===== config.mk =====
export PLATFORM = asap7
export DESIGN_NAME = writeback_stage
export DESIGN_NICKNAME = d
export VERILOG_FILES = /design/src/rtl/writeback_stage.sv
export SDC_FILE = /design/constraint.sdc
export NUM_CORES = 1
export LEC_CHECK = 0
export BUFFER_PORTS_ARGS = -buffer_cell BUFx2_ASAP7_75t_R
export CAP_MARGIN = 20
export CORE_MARGIN = 2.5
export CORE_UTILIZATION = 57
export CORNER = TC
export CTS_CLUSTER_DIAMETER = 15
export DETAILED_ROUTE_END_ITERATION = 12
export GPL_ROUTABILITY_DRIVEN = 0
export PLACE_DENSITY = 0.88
export SLEW_MARGIN = 20
export SYNTH_ARGS = -nofsm -noshare
export SYNTH_HDL_FRONTEND = slang
export SYNTH_SLANG_ARGS = --single-unit
export TNS_END_PERCENT = 10

===== constraint.sdc =====
# times in ps, capacitances in fF
create_clock -name clk -period 452 [get_ports clk]
set_clock_uncertainty 5 [all_clocks]
set_input_delay 22.6 -clock clk [delete_from_list [all_inputs] [get_ports clk]]
set_output_delay 22.6 -clock clk [all_outputs]
set_load 3 [all_outputs]

===== src/rtl/writeback_stage.sv =====
// writeback_stage: final pipeline stage. Writes ALU results one cycle after
// acceptance; for loads it waits for the memory response, extracts and
// extends the addressed byte/half/word, then writes one cycle later.
// Optional feature macro: WB_RETIRE_CNT_EN adds the outRetireCount port.
module writeback_stage (
  input  logic        clk,
  input  logic        reset,
  input  logic        inValid,
  output logic        outReady,
  input  logic        inRegWrite,
  input  logic        inMemOrReg,
  input  logic [4:0]  inDestRegister,
  input  logic [63:0] inAluResult,
  input  logic [2:0]  inLoadType,
  input  logic        inMemRespValid,
  input  logic [63:0] inMemRespData,
  output logic        outMemRespReady,
  output logic        outRegWrite,
  output logic [4:0]  outDestRegister,
  output logic [63:0] outRegData,
  output logic        outStall
`ifdef WB_RETIRE_CNT_EN
  ,
  output logic [63:0] outRetireCount
`endif
);

  typedef enum logic {
    IDLE     = 1'b0,
    WAIT_MEM = 1'b1
  } state_t;

  state_t      state;
  state_t      state_next;
  logic        accept;
  logic        load_accept;
  logic        resp_fire;
  logic [4:0]  pend_rd;
  logic [2:0]  pend_off;
  logic [2:0]  pend_type;
  logic [7:0]  sel_byte;
  logic [15:0] sel_half;
  logic [31:0] sel_word;
  logic [63:0] load_data;

  // State register; reset abandons any pending load.
  always_ff @(posedge clk or posedge reset) begin
    if (reset) begin
      state <= IDLE;
    end else begin
      state <= state_next;
    end
  end

  // Next-state and handshake decode.
  always_comb begin
    state_next      = state;
    outReady        = 1'b0;
    outMemRespReady = 1'b0;
    accept          = 1'b0;
    load_accept     = 1'b0;
    resp_fire       = 1'b0;
    unique case (state)
      IDLE: begin
        outReady = 1'b1;
        accept   = inValid;
        if (inValid && inMemOrReg && inRegWrite) begin
          load_accept = 1'b1;
          state_next  = WAIT_MEM;
        end
      end
      WAIT_MEM: begin
        outMemRespReady = 1'b1;
        if (inMemRespValid) begin
          resp_fire  = 1'b1;
          state_next = IDLE;
        end
      end
      default: state_next = IDLE;
    endcase
  end

  assign outStall = ~outReady;

  // Capture the load's destination, address offset and access type.
  always_ff @(posedge clk or posedge reset) begin
    if (reset) begin
      pend_rd   <= '0;
      pend_off  <= '0;
      pend_type <= '0;
    end else if (load_accept) begin
      pend_rd   <= inDestRegister;
      pend_off  <= inAluResult[2:0];
      pend_type <= inLoadType;
    end
  end

  // Lane selection and sign/zero extension of the response doubleword.
  always_comb begin
    sel_byte  = 8'(inMemRespData >> {pend_off, 3'b000});
    sel_half  = 16'(inMemRespData >> {pend_off[2:1], 4'b0000});
    sel_word  = 32'(inMemRespData >> {pend_off[2], 5'b00000});
    load_data = inMemRespData;
    unique case (pend_type)
      3'b001:  load_data = {{56{sel_byte[7]}}, sel_byte};
      3'b010:  load_data = {{48{sel_half[15]}}, sel_half};
      3'b011:  load_data = {{32{sel_word[31]}}, sel_word};
      3'b100:  load_data = {56'd0, sel_byte};
      3'b101:  load_data = {48'd0, sel_half};
      3'b110:  load_data = {32'd0, sel_word};
      default: load_data = inMemRespData;
    endcase
  end

  // Register-file write port: one-cycle strobe, index/data hold otherwise.
  always_ff @(posedge clk or posedge reset) begin
    if (reset) begin
      outRegWrite     <= 1'b0;
      outDestRegister <= '0;
      outRegData      <= '0;
    end else begin
      outRegWrite <= 1'b0;
      if (resp_fire) begin
        if (pend_rd != 5'd0) begin
          outRegWrite     <= 1'b1;
          outDestRegister <= pend_rd;
          outRegData      <= load_data;
        end
      end else if (accept && !load_accept && inRegWrite &&
                   (inDestRegister != 5'd0)) begin
        outRegWrite     <= 1'b1;
        outDestRegister <= inDestRegister;
        outRegData      <= inAluResult;
      end
    end
  end

`ifdef WB_RETIRE_CNT_EN
  // Retire count: writes as they happen, non-writing instructions at acceptance.
  always_ff @(posedge clk or posedge reset) begin
    if (reset) begin
      outRetireCount <= '0;
    end else begin
      outRetireCount <= outRetireCount + 64'(outRegWrite) +
                        64'(accept && (!inRegWrite || (inDestRegister == 5'd0)));
    end
  end
`endif

endmodule


==> impl_metrics.json, run 1 <==
{
  "status": "finished, final reports clean",
  "combPwrFrac": 0.585,
  "h-tree-depth": 3,
  "synthTopCellsByArea": "DFFASRHQNx1 36%, AO32x1 8.1%, OA21x2 6.5%, OA22x2 5.8%, AO21x1 5.0%",
  "wl_m4_um": 649,
  "maxCapViolCount": 0,
  "slew_headroom": 0.175,
  "setup_viol": 0,
  "io_pins": 215,
  "synthCells": 656,
  "cp-end-kind": "flip-flop",
  "setup_tns_ps": 0,
  "synth_ff_type": "DFFASRHQNx1",
  "clk_pin_slew_ps": 26,
  "fillerInstances": 701,
  "final_max_slew_viol_count": 0,
  "arrival_ps": 459,
  "drt_iter0_drc": 388,
  "cts_tree": "built",
  "fp.dieW_um": 17.4,
  "ir_drop_v": 0.00264,
  "ys_async_sr_fraction": 1.00,
  "hold_class": "primary input to asynchronous set/reset pin",
  "portBuffers": 214,
  "areaGrowthSynthToFinish_pct": 37.4,
  "setup.worst_path.start_class": "flip-flop",
  "cts_buffers": 9,
  "leakagePower_nw": 86.3,
  "yosysWarnings": 1,
  "worst_pin_slew_ps": 264,
  "hold_viol": 0,
  "vias": 9144,
  "crit_start": "state$_DFF_PP0_",
  "cts_resized": 0,
  "switching_power_uw": 436,
  "drive_gt1_frac": 0.564,
  "seqPwrFrac": 0.290,
  "p_per_area_nw_per_um2": 9190,
  "synth-seq-cells": 82,
  "drc": 0,
  "ctsRootBufferMaster": "BUFx4",
  "grt_setup_unrepaired": "false",
  "internal-power_uw": 666,
  "seq_area_um2": 31.1,
  "synth_top_area_frac": 0.356,
  "cts_setup_buffers": 0,
  "final.period_utilization": 0.917,
  "worst_r2r_path_depth": 5,
  "grt_max_degree": 88,
  "die_h_um": 17.4,
  "m2_length_um": 851,
  "max_freq_ghz": 2.41,
  "overflow": 0,
  "r2r_setup_slack_ps": 38,
  "grt_first_pass_wirelength_um": 4600,
  "diodes": 0,
  "r2r-end": "outRegData[26]$_DFFE_PP0P_",
  "vias_per_cell": 7.72,
  "critical_path_class": "flip-flop to flip-flop",
  "grt.total_usage": 0.121,
  "final_util": 0.802,
  "dieArea_um2": 302,
  "hold_buffers": 171,
  "ys_seq_area_frac": 0.356,
  "min_period_ps": 414,
  "postRouteAntennaNets": 0,
  "m3_length_um": 1420,
  "synth_area_um2": 87.3,
  "clock_path_buffers": 2,
  "sw_frac_of_total": 0.395,
  "start_util": 0.584,
  "worstPathRequired_ps": 497,
  "layout.nets": 1232,
  "r2r-start": "state$_DFF_PP0_",
  "p_clk_frac": 0.125,
  "clock-sinks": 82,
  "drt-pass1-iter-count": 5,
  "placementRows": 45,
  "place_hpwl_um": 2220,
  "coreArea_um2": 150,
  "cp_max_fo": 87,
  "routedWlPerCell_um": 2.64,
  "synth.distinct_cells": 39,
  "grt_pass1_vias": 8190,
  "clkLatencyLatePin_ps": 66,
  "routed_wirelength_um": 3130,
  "multi_input_area_um2": 46.7,
  "syn_avg_cell_area_um2": 0.133,
  "yosys.area.top_type": "DFFASRHQNx1"
}
metrics by stage:
stage | std cells | hold slack [ps] | setup WS (ps) | instance area, um2 | total power [mW]
6_report | 1185 | 0.0838 | 37.6 | 120 | 1.10
5_1_grt | 1185 | 0.243 | 30.5 | 120 | 1.13
4_1_cts | 1181 | 0.164 | 55.2 | 120 | 1.09
3_5_place_dp | 994 | 34.2 | 75.4 | 105 | 0.891
3_3_place_gp | 994 | 34.0 | 78.3 | 105 | 0.886
2_1_floorplan | 737 | 14.4 | 125 | 90.8 | 0.767
power by group through the flow:
stage | clock network [mW] | logic, mW | registers (mW)
4_1_cts | 0.137 | 0.632 | 0.319
2_1_floorplan | 0 | 0.450 | 0.317
6_report | 0.138 | 0.645 | 0.319
3_5_place_dp | 0 | 0.565 | 0.325
3_3_place_gp | 0 | 0.562 | 0.324
5_1_grt | 0.144 | 0.668 | 0.322
Yosys cell counts, types with 7 or more instances:
cell type / instances
AO32x1: 61
OA21x2: 56
OAI22x1: 9
NOR2x1: 12
BUFx3: 7
OA22x2: 35
AND2x2: 37
AO21x1: 50
INVx1: 95
OR2x2: 11
BUFx2: 49
OA222x2: 18
OAI21x1: 17
AOI211x1: 8
DFFASRHQNx1: 82
OA211x2: 27
NAND2x1: 29
worst max path at each step:
stage,endpoint,slack [ps],cells past startpoint
after floorplan,outRegData[10]$_DFFE_PP0P_,125,9
after global placement,outRegData[48]$_DFFE_PP0P_,78,6
after detailed placement,outRegData[54]$_DFFE_PP0P_,75,6
after CTS,outRegData[40]$_DFFE_PP0P_,55,7
after global routing,outRegData[34]$_DFFE_PP0P_,31,7
final,outRegData[26]$_DFFE_PP0P_,38,5
cell families after synthesis:
logic type / synth area share
simple gates: 0.114
other cells: 0.000501
flops: 0.356
buf+inv: 0.109
compound gates: 0.416
xor+xnor: 0.00184
fa+ha+maj: 0.00301
sequential cells by signal (all words and copies together), names as in the netlist:
register,count
pend_rd,5
outDestRegister,5
state,1
outRegData,64
outRegWrite,1
pend_off,3
pend_type,3
per-layer routing:
| layer | vias up | part of all wire | track usage |
|---|---|---|---|
| M1 | 3208 | - | - |
| M2 | 4691 | 0.27 | 0.237 |
| M3 | 1108 | 0.45 | 0.229 |
| M4 | 137 | 0.21 | 0.0763 |
| M5 | 0 | 0.067 | 0.0535 |
| M6 | 0 | 0 | 0 |
| M7 | - | 0 | 0 |
critical path: stages (launching register included):
cell,delay [ps]
DFFASRHQNx1,78
AND3x1,47
NAND3x1,37
BUFx3,71
OA222x2,78
BUFx2,21
cell type report:
class,instances,area share
clock buffers,13,0.0120
flip-flops and latches,82,0.259
clock inverters,3,0.00219
inverters,99,0.0368
repair buffers,404,0.249
tie cells,82,0.0299
multi-input cells,412,0.389
well taps,90,0.0219
layout by cell type, fill, tap and decap left out, drive strengths merged:
master     synthesis  final
OAI22              9      9
MAJ                2      2
OR2               11     11
AO32              61     61
NAND3              1      1
DFFASRHQN         82     82
AOI211             8      8
AND4               1      1
AND2              39     39
OAI21             17     17
AOI21              2      2
OR3                5      5
NAND2             29     29
AOI221             6      6
BUF               62    417
OA21              56     56
OR4                5      5
INV               99    102
AND3               6      6
OR5                1      1
TIEHI              1     82
OA222             18     18
AO22               1      1
AO222              2      2
AO21              51     51
AO221              5      5
AO211              1      1
XOR2               1      1
OA211             27     27
NOR2              12     12
OA22              35     35
Power figures use the tool's default switching activity.
==> run 2: changes to the inputs <==
--- a/config.mk
+++ b/config.mk
@@ -5,15 +5,16 @@
 export SDC_FILE = /design/constraint.sdc
 export NUM_CORES = 1
 export LEC_CHECK = 0
+export ABC_AREA = 1
 export BUFFER_PORTS_ARGS = -buffer_cell BUFx2_ASAP7_75t_R
 export CAP_MARGIN = 20
 export CORE_MARGIN = 2.5
-export CORE_UTILIZATION = 57
+export CORE_UTILIZATION = 60
 export CORNER = TC
 export CTS_CLUSTER_DIAMETER = 15
 export DETAILED_ROUTE_END_ITERATION = 12
 export GPL_ROUTABILITY_DRIVEN = 0
-export PLACE_DENSITY = 0.88
+export PLACE_DENSITY = 0.89
 export SLEW_MARGIN = 20
 export SYNTH_ARGS = -nofsm -noshare
 export SYNTH_HDL_FRONTEND = slang
==> run 2 against run 1 <==
Sequential share of layout area down 3.8 points. Critical path depth increased by 4. Die area grew 12%. Core utilization is 1.1 points higher. Largest cell class unchanged.
==> impl_metrics.json, run 2 <==
{
  "largest_register_ffs": 64,
  "slew_headroom": 0.364,
  "cts_buffers": 9,
  "leakagePower_nw": 103,
  "p_per_area_nw_per_um2": 7640,
  "clock-sinks": 82,
  "grt_max_degree": 53,
  "cts_tree": "built",
  "seq_area_um2": 31.1,
  "grt_first_pass_wirelength_um": 5080,
  "diodes": 0,
  "clkLatencyLatePin_ps": 66,
  "crit_buf_inv": 3,
  "drt-pass1-iter-count": 4,
  "yosysWarnings": 1,
  "synth_area_um2": 108,
  "max_stage_delay_ps": 72,
  "coreArea_um2": 173,
  "final_util": 0.812,
  "path_delay_family": "buffers and inverters",
  "cp_max_fo": 51,
  "final_max_slew_viol_count": 0,
  "dieArea_um2": 340,
  "portBuffers": 214,
  "placementRows": 48,
  "arrival_ps": 429,
  "p_clk_frac": 0.132,
  "setup_viol": 0,
  "yosys.area.top_type": "DFFASRHQNx1",
  "r2r-end": "outRegData[55]$_DFFE_PP0P_",
  "grt.total_usage": 0.117,
  "fillerInstances": 834,
  "routed_wirelength_um": 3390,
  "final_cell_mix": "375 x BUFx2, 168 x NAND2x1, 125 x AO21x1, 116 x OAI21x1, 104 x INVx1",
  "largestRegisters": "outRegData x64, outDestRegister x5, pend_rd x5",
  "vias_per_cell": 6.99,
  "postRouteAntennaNets": 0,
  "final_common_cell": "BUFx2",
  "ir_drop_v": 0.00259,
  "critical_path_class": "flip-flop to flip-flop",
  "drive_gt1_frac": 0.393,
  "worst_pin_slew_ps": 203,
  "synth_ff_type": "DFFASRHQNx1",
  "setup_tns_ps": 0,
  "final.period_utilization": 0.855,
  "hold_class": "primary input to flip-flop",
  "fp.dieW_um": 18.4,
  "io_pins": 215,
  "start_util": 0.626,
  "worst_r2r_path_depth": 9,
  "top_register": "outRegData",
  "overflow": 0,
  "status": "finished, final reports clean",
  "min_period_ps": 386,
  "areaGrowthSynthToFinish_pct": 29.8,
  "synthCells": 944,
  "maxCapViolCount": 0,
  "clk_pin_slew_ps": 28,
  "crit_chain": "BUFx3 > OA21x2 > OA21x2 > OAI21x1 > NAND3x1 > BUFx3 > OAI21x1 > BUFx2 > NAND2x1",
  "ys_seq_area_frac": 0.287,
  "hold-path-cell-count": 5,
  "hold_viol": 0,
  "whs_endpoint": "outRegData[31]$_DFFE_PP0P_",
  "drt_iter0_drc": 230,
  "yosys-top-cells-count": "168 x NAND2x1, 125 x AO21x1, 116 x OAI21x1",
  "layout.nets": 1504,
  "h-tree-depth": 3,
  "clock_path_buffers": 2,
  "setup.worst_path.start_class": "flip-flop",
  "cts_resized": 0,
  "ys_async_sr_fraction": 1.00,
  "routedWlPerCell_um": 2.32,
  "die_h_um": 18.4,
  "sw_frac_of_total": 0.461,
  "seqPwrFrac": 0.270,
  "multi_input_area_um2": 66.8,
  "place_hpwl_um": 2430,
  "max_freq_ghz": 2.59,
  "cp-end-kind": "flip-flop",
  "grt_setup_unrepaired": "false",
  "synth.distinct_cells": 25,
  "cp_num_cells": 9,
  "hold_buffers": 158,
  "synth_top_area_frac": 0.287,
  "r2r_setup_slack_ps": 66,
  "drc": 0,
  "r2r-start": "pend_off[2]$_DFFE_PP0P_",
  "grt_pass1_vias": 9228,
  "min_from": "inMemRespData[31]",
  "syn_avg_cell_area_um2": 0.115,
  "crit_path_top_delay_cell": "BUFx3",
  "synthTopCellsByArea": "DFFASRHQNx1 29%, NAND2x1 14%, OAI21x1 13%, AO21x1 10%, NOR2x1 6.4%",
  "yosys.cell_count.top_type": "NAND2x1",
  "switching_power_uw": 494,
  "combPwrFrac": 0.598,
  "worstPathRequired_ps": 494,
  "synth-seq-cells": 82,
  "cts_setup_buffers": 0,
  "internal-power_uw": 578,
  "vias": 10200,
  "ctsRootBufferMaster": "BUFx4"
}
## run 2: changes by cell type after synthesis, sizes merged, moves of 35 or more
cell,change
AO32,-61
OA22,-35
OAI21,+99
NAND2,+141
NOR2,+69
AO21,+74
## run 2: cell families (layout without fill, tap and decap cells)
logic type | Yosys count | after routing | synth area share
compound gates | 317 | 317 | 0.308
buf+inv | 179 | 521 | 0.0949
flops | 82 | 82 | 0.287
other cells | 1 | 82 | 0.000404
simple gates | 365 | 365 | 0.309
## run 2: cell type report
class / instances / share of cell area
multi-input combinational: 682 / 0.476
sequential: 82 / 0.221
timing repair buffer: 395 / 0.210
inverter: 110 / 0.0349
tie: 82 / 0.0255
tap: 96 / 0.0199
clock buffer: 13 / 0.0110
clock inverter: 3 / 0.00177
## run 2: worst max path at each step
| stage | endpoint | start |
|---|---|---|
| after floorplan | outRegData[4]$_DFFE_PP0P_ | pend_type[1]$_DFFE_PP0P_ |
| after global placement | outRegData[27]$_DFFE_PP0P_ | pend_off[2]$_DFFE_PP0P_ |
| after detailed placement | outRegData[47]$_DFFE_PP0P_ | pend_off[2]$_DFFE_PP0P_ |
| after CTS | outRegData[16]$_DFFE_PP0P_ | pend_off[2]$_DFFE_PP0P_ |
| after global routing | outRegData[16]$_DFFE_PP0P_ | pend_type[0]$_DFFE_PP0P_ |
| final | outRegData[55]$_DFFE_PP0P_ | pend_off[2]$_DFFE_PP0P_ |
## run 2: tightest hold or removal path, delay by kind of cell
kind                   cells  cell delay (ps)
AOI/OAI and AO/OA          1                9
buffers and inverters      1               19
and+or+nand+nor            3               40
## run 2: through the flow
step                      cell area [um2]  hold slack [ps]  setup slack [ps]  std cells  total power, mW
after floorplan                       112             24.2               143       1025            0.767
after global placement                127             42.7              96.2       1287            0.886
after CTS                             140           0.0341              76.0       1461             1.06
final                                 140             2.30              65.8       1463             1.07
after global routing                  140           0.0459              59.7       1463             1.11
after detailed placement              127             43.3              90.1       1287            0.893
## run 2: layer usage
metal	up-vias	wire (um)	global-route usage
M7	-	0	0
M6	0	0	0
M5	2	236	0.0544
M4	161	568	0.0517
M3	986	1640	0.235
M2	5304	946	0.230
M1	3779	-	-
## run 2: power groups by stage
stage	sequential [mW]	combinational, mW	clock (mW)
global placement	0.292	0.593	0
floorplan	0.289	0.478	0
detailed placement	0.294	0.599	0
finish	0.289	0.641	0.142
global route	0.291	0.665	0.149
CTS	0.288	0.632	0.142
==> run 3: changes to the inputs <==
--- a/config.mk
+++ b/config.mk
@@ -9,12 +9,12 @@
 export BUFFER_PORTS_ARGS = -buffer_cell BUFx2_ASAP7_75t_R
 export CAP_MARGIN = 20
 export CORE_MARGIN = 2.5
-export CORE_UTILIZATION = 60
+export CORE_UTILIZATION = 55
 export CORNER = TC
 export CTS_CLUSTER_DIAMETER = 15
 export DETAILED_ROUTE_END_ITERATION = 12
 export GPL_ROUTABILITY_DRIVEN = 0
-export PLACE_DENSITY = 0.89
+export PLACE_DENSITY = 0.83
 export SLEW_MARGIN = 20
 export SYNTH_ARGS = -nofsm -noshare
 export SYNTH_HDL_FRONTEND = slang
==> constraint.sdc (replaced) <==
# times in ps, capacitances in fF
create_clock -name clk -period 385 [get_ports clk]
set_clock_uncertainty 5 [all_clocks]
set_input_delay 19.25 -clock clk [delete_from_list [all_inputs] [get_ports clk]]
set_output_delay 19.25 -clock clk [all_outputs]
set_load 3 [all_outputs]
==> run 3 against run 2 <==
Maximum frequency grew 6.9%. Core utilization shrank 6.2 points. First-iteration DRC count shrank 33%. Critical endpoint is now outRegData[15]$_DFFE_PP0P_.
==> impl_metrics.json, run 3 (synthesis gave the netlist of run 2 again) <==
{
  "clkLatencyLatePin_ps": 67,
  "grt.total_usage": 0.107,
  "crit_path_top_delay_cell": "DFFASRHQNx1",
  "sw_frac_of_total": 0.466,
  "dieArea_um2": 362,
  "hold_viol": 0,
  "setup.worst_path.start_class": "flip-flop",
  "setup_viol": 0,
  "crit_chain": "NAND2x1 > OR3x1 > AO21x1 > NAND2x2 > BUFx10 > OAI21x1 > BUFx2 > OAI21x1 > BUFx2",
  "final_util": 0.750,
  "cp-end-kind": "flip-flop",
  "final_area_um2": 144,
  "areaGrowthSynthToFinish_pct": 33.0,
  "vias": 10200,
  "finalPower_mw": 1.26,
  "io_pins": 215,
  "grt_max_degree": 54,
  "setup_tns_ps": 0,
  "top_register": "outRegData",
  "drc": 0,
  "largest_register_ffs": 64,
  "combPwrFrac": 0.611,
  "clk_pin_slew_ps": 28,
  "setup_ws_ps": 23.8,
  "seqPwrFrac": 0.270,
  "placementRows": 51,
  "place_hpwl_um": 2410,
  "clock-sinks": 82,
  "slew_headroom": 0.410,
  "leakagePower_nw": 107,
  "routed_wirelength_um": 3320,
  "fillerInstances": 1037,
  "worst_pin_slew_ps": 189,
  "largestRegisters": "outRegData x64, outDestRegister x5, pend_rd x5",
  "drive_gt1_frac": 0.413,
  "overflow": 0,
  "dp_slack_ps": 30.9,
  "h-tree-depth": 3,
  "postRouteAntennaNets": 0,
  "fp.dieW_um": 19.0,
  "worstPathRequired_ps": 430,
  "grt_pass1_vias": 9311,
  "ctsRootBufferMaster": "BUFx4",
  "final_common_cell": "BUFx2",
  "drt-pass1-iter-count": 6,
  "final_cell_mix": "411 x BUFx2, 168 x NAND2x1, 125 x AO21x1, 116 x OAI21x1, 104 x INVx1",
  "switching_power_uw": 587,
  "grt_first_pass_wirelength_um": 4990,
  "cts_tree": "built",
  "p_per_area_nw_per_um2": 8750,
  "coreArea_um2": 192,
  "internal-power_uw": 672,
  "hold_class": "primary input to flip-flop",
  "final_max_slew_viol_count": 0,
  "crit_buf_inv": 3,
  "arrival_ps": 406,
  "clock_path_buffers": 2,
  "die_h_um": 19.0,
  "max_freq_ghz": 2.77,
  "diodes": 0,
  "path_delay_family": "flip-flops",
  "start_util": 0.564,
  "p_clk_frac": 0.119,
  "maxCapViolCount": 0,
  "drt_iter0_drc": 154,
  "status": "finished, final reports clean",
  "place_area_um2": 128,
  "max_stage_delay_ps": 83,
  "ir_drop_v": 0.00295,
  "cp_max_fo": 52,
  "critical_path_class": "flip-flop to flip-flop",
  "layout.nets": 1550,
  "vias_per_cell": 6.71,
  "routedWlPerCell_um": 2.19,
  "grt_setup_unrepaired": "false",
  "final.period_utilization": 0.938,
  "min_period_ps": 361,
  "cts_buffers": 9,
  "portBuffers": 214
}
## run 3: through the flow
step | instances | hold WS (ps)
6_report | 1515 | 3.88
3_3_place_gp | 1298 | 39.8
3_5_place_dp | 1298 | 40.2
2_1_floorplan | 1025 | 20.8
4_1_cts | 1504 | 0.206
5_1_grt | 1515 | 0.355
## run 3: metal layers
layer  track usage  wire (um)
M7               0          0
M4          0.0522        529
M6               0          0
M2           0.223       1030
M5          0.0489        234
M3           0.202       1520
## run 3: area by class of cell
type / count / area (um2) / area share
clock inverters: 6 / 0.510 / 0.00355
well taps: 102 / 2.97 / 0.0207
tie cells: 82 / 3.59 / 0.0249
repair buffers: 441 / 33.0 / 0.229
clock buffers: 10 / 0.991 / 0.00689
inverters: 110 / 4.91 / 0.0342
flip-flops and latches: 82 / 31.1 / 0.216
multi-input cells: 682 / 66.8 / 0.465
## run 3: power groups by stage
stage / clock network [mW] / logic, mW / registers, mW
floorplan: 0 / 0.561 / 0.339
global placement: 0 / 0.699 / 0.346
detailed placement: 0 / 0.704 / 0.347
CTS: 0.149 / 0.756 / 0.341
global route: 0.157 / 0.802 / 0.343
finish: 0.149 / 0.769 / 0.340
## run 3: worst reg2reg max path: stages, from the launching register on
cell and delay, ps:
DFFASRHQNx1 83, NAND2x1 16, OR3x1 29, AO21x1 28, NAND2x2 17, BUFx10 36, OAI21x1 71, BUFx2 27
OAI21x1 12, BUFx2 20
## run 3: path summary, 6_finish.rpt
path / startpoint / endpoint / slack [ps] / cells past startpoint
worst max-delay path: state$_DFF_PP0_ / outRegData[15]$_DFFE_PP0P_ / 24 / 9
worst min-delay path: inAluResult[7] / outRegData[7]$_DFFE_PP0P_ / 4 / 5
worst max register to register: state$_DFF_PP0_ / outRegData[15]$_DFFE_PP0P_ / 24 / 9
worst min register to register: outRegData[12]$_DFFE_PP0P_ / outRegData[12]$_DFFE_PP0P_ / 53 / 1
max in group asynchronous: reset / outRegData[55]$_DFFE_PP0P_ / 255 / 5
min in group asynchronous: reset / outRegData[56]$_DFFE_PP0P_ / 11 / 4
## run 3: what timing repair did
action | in CTS | in global routing
gates resized for setup | 0 | 1
setup buffers | 0 | 5
hold buffers | 190 | 6
endpoints found under the setup margin | 0 | 14
hold endpoints to repair | 132 | 6
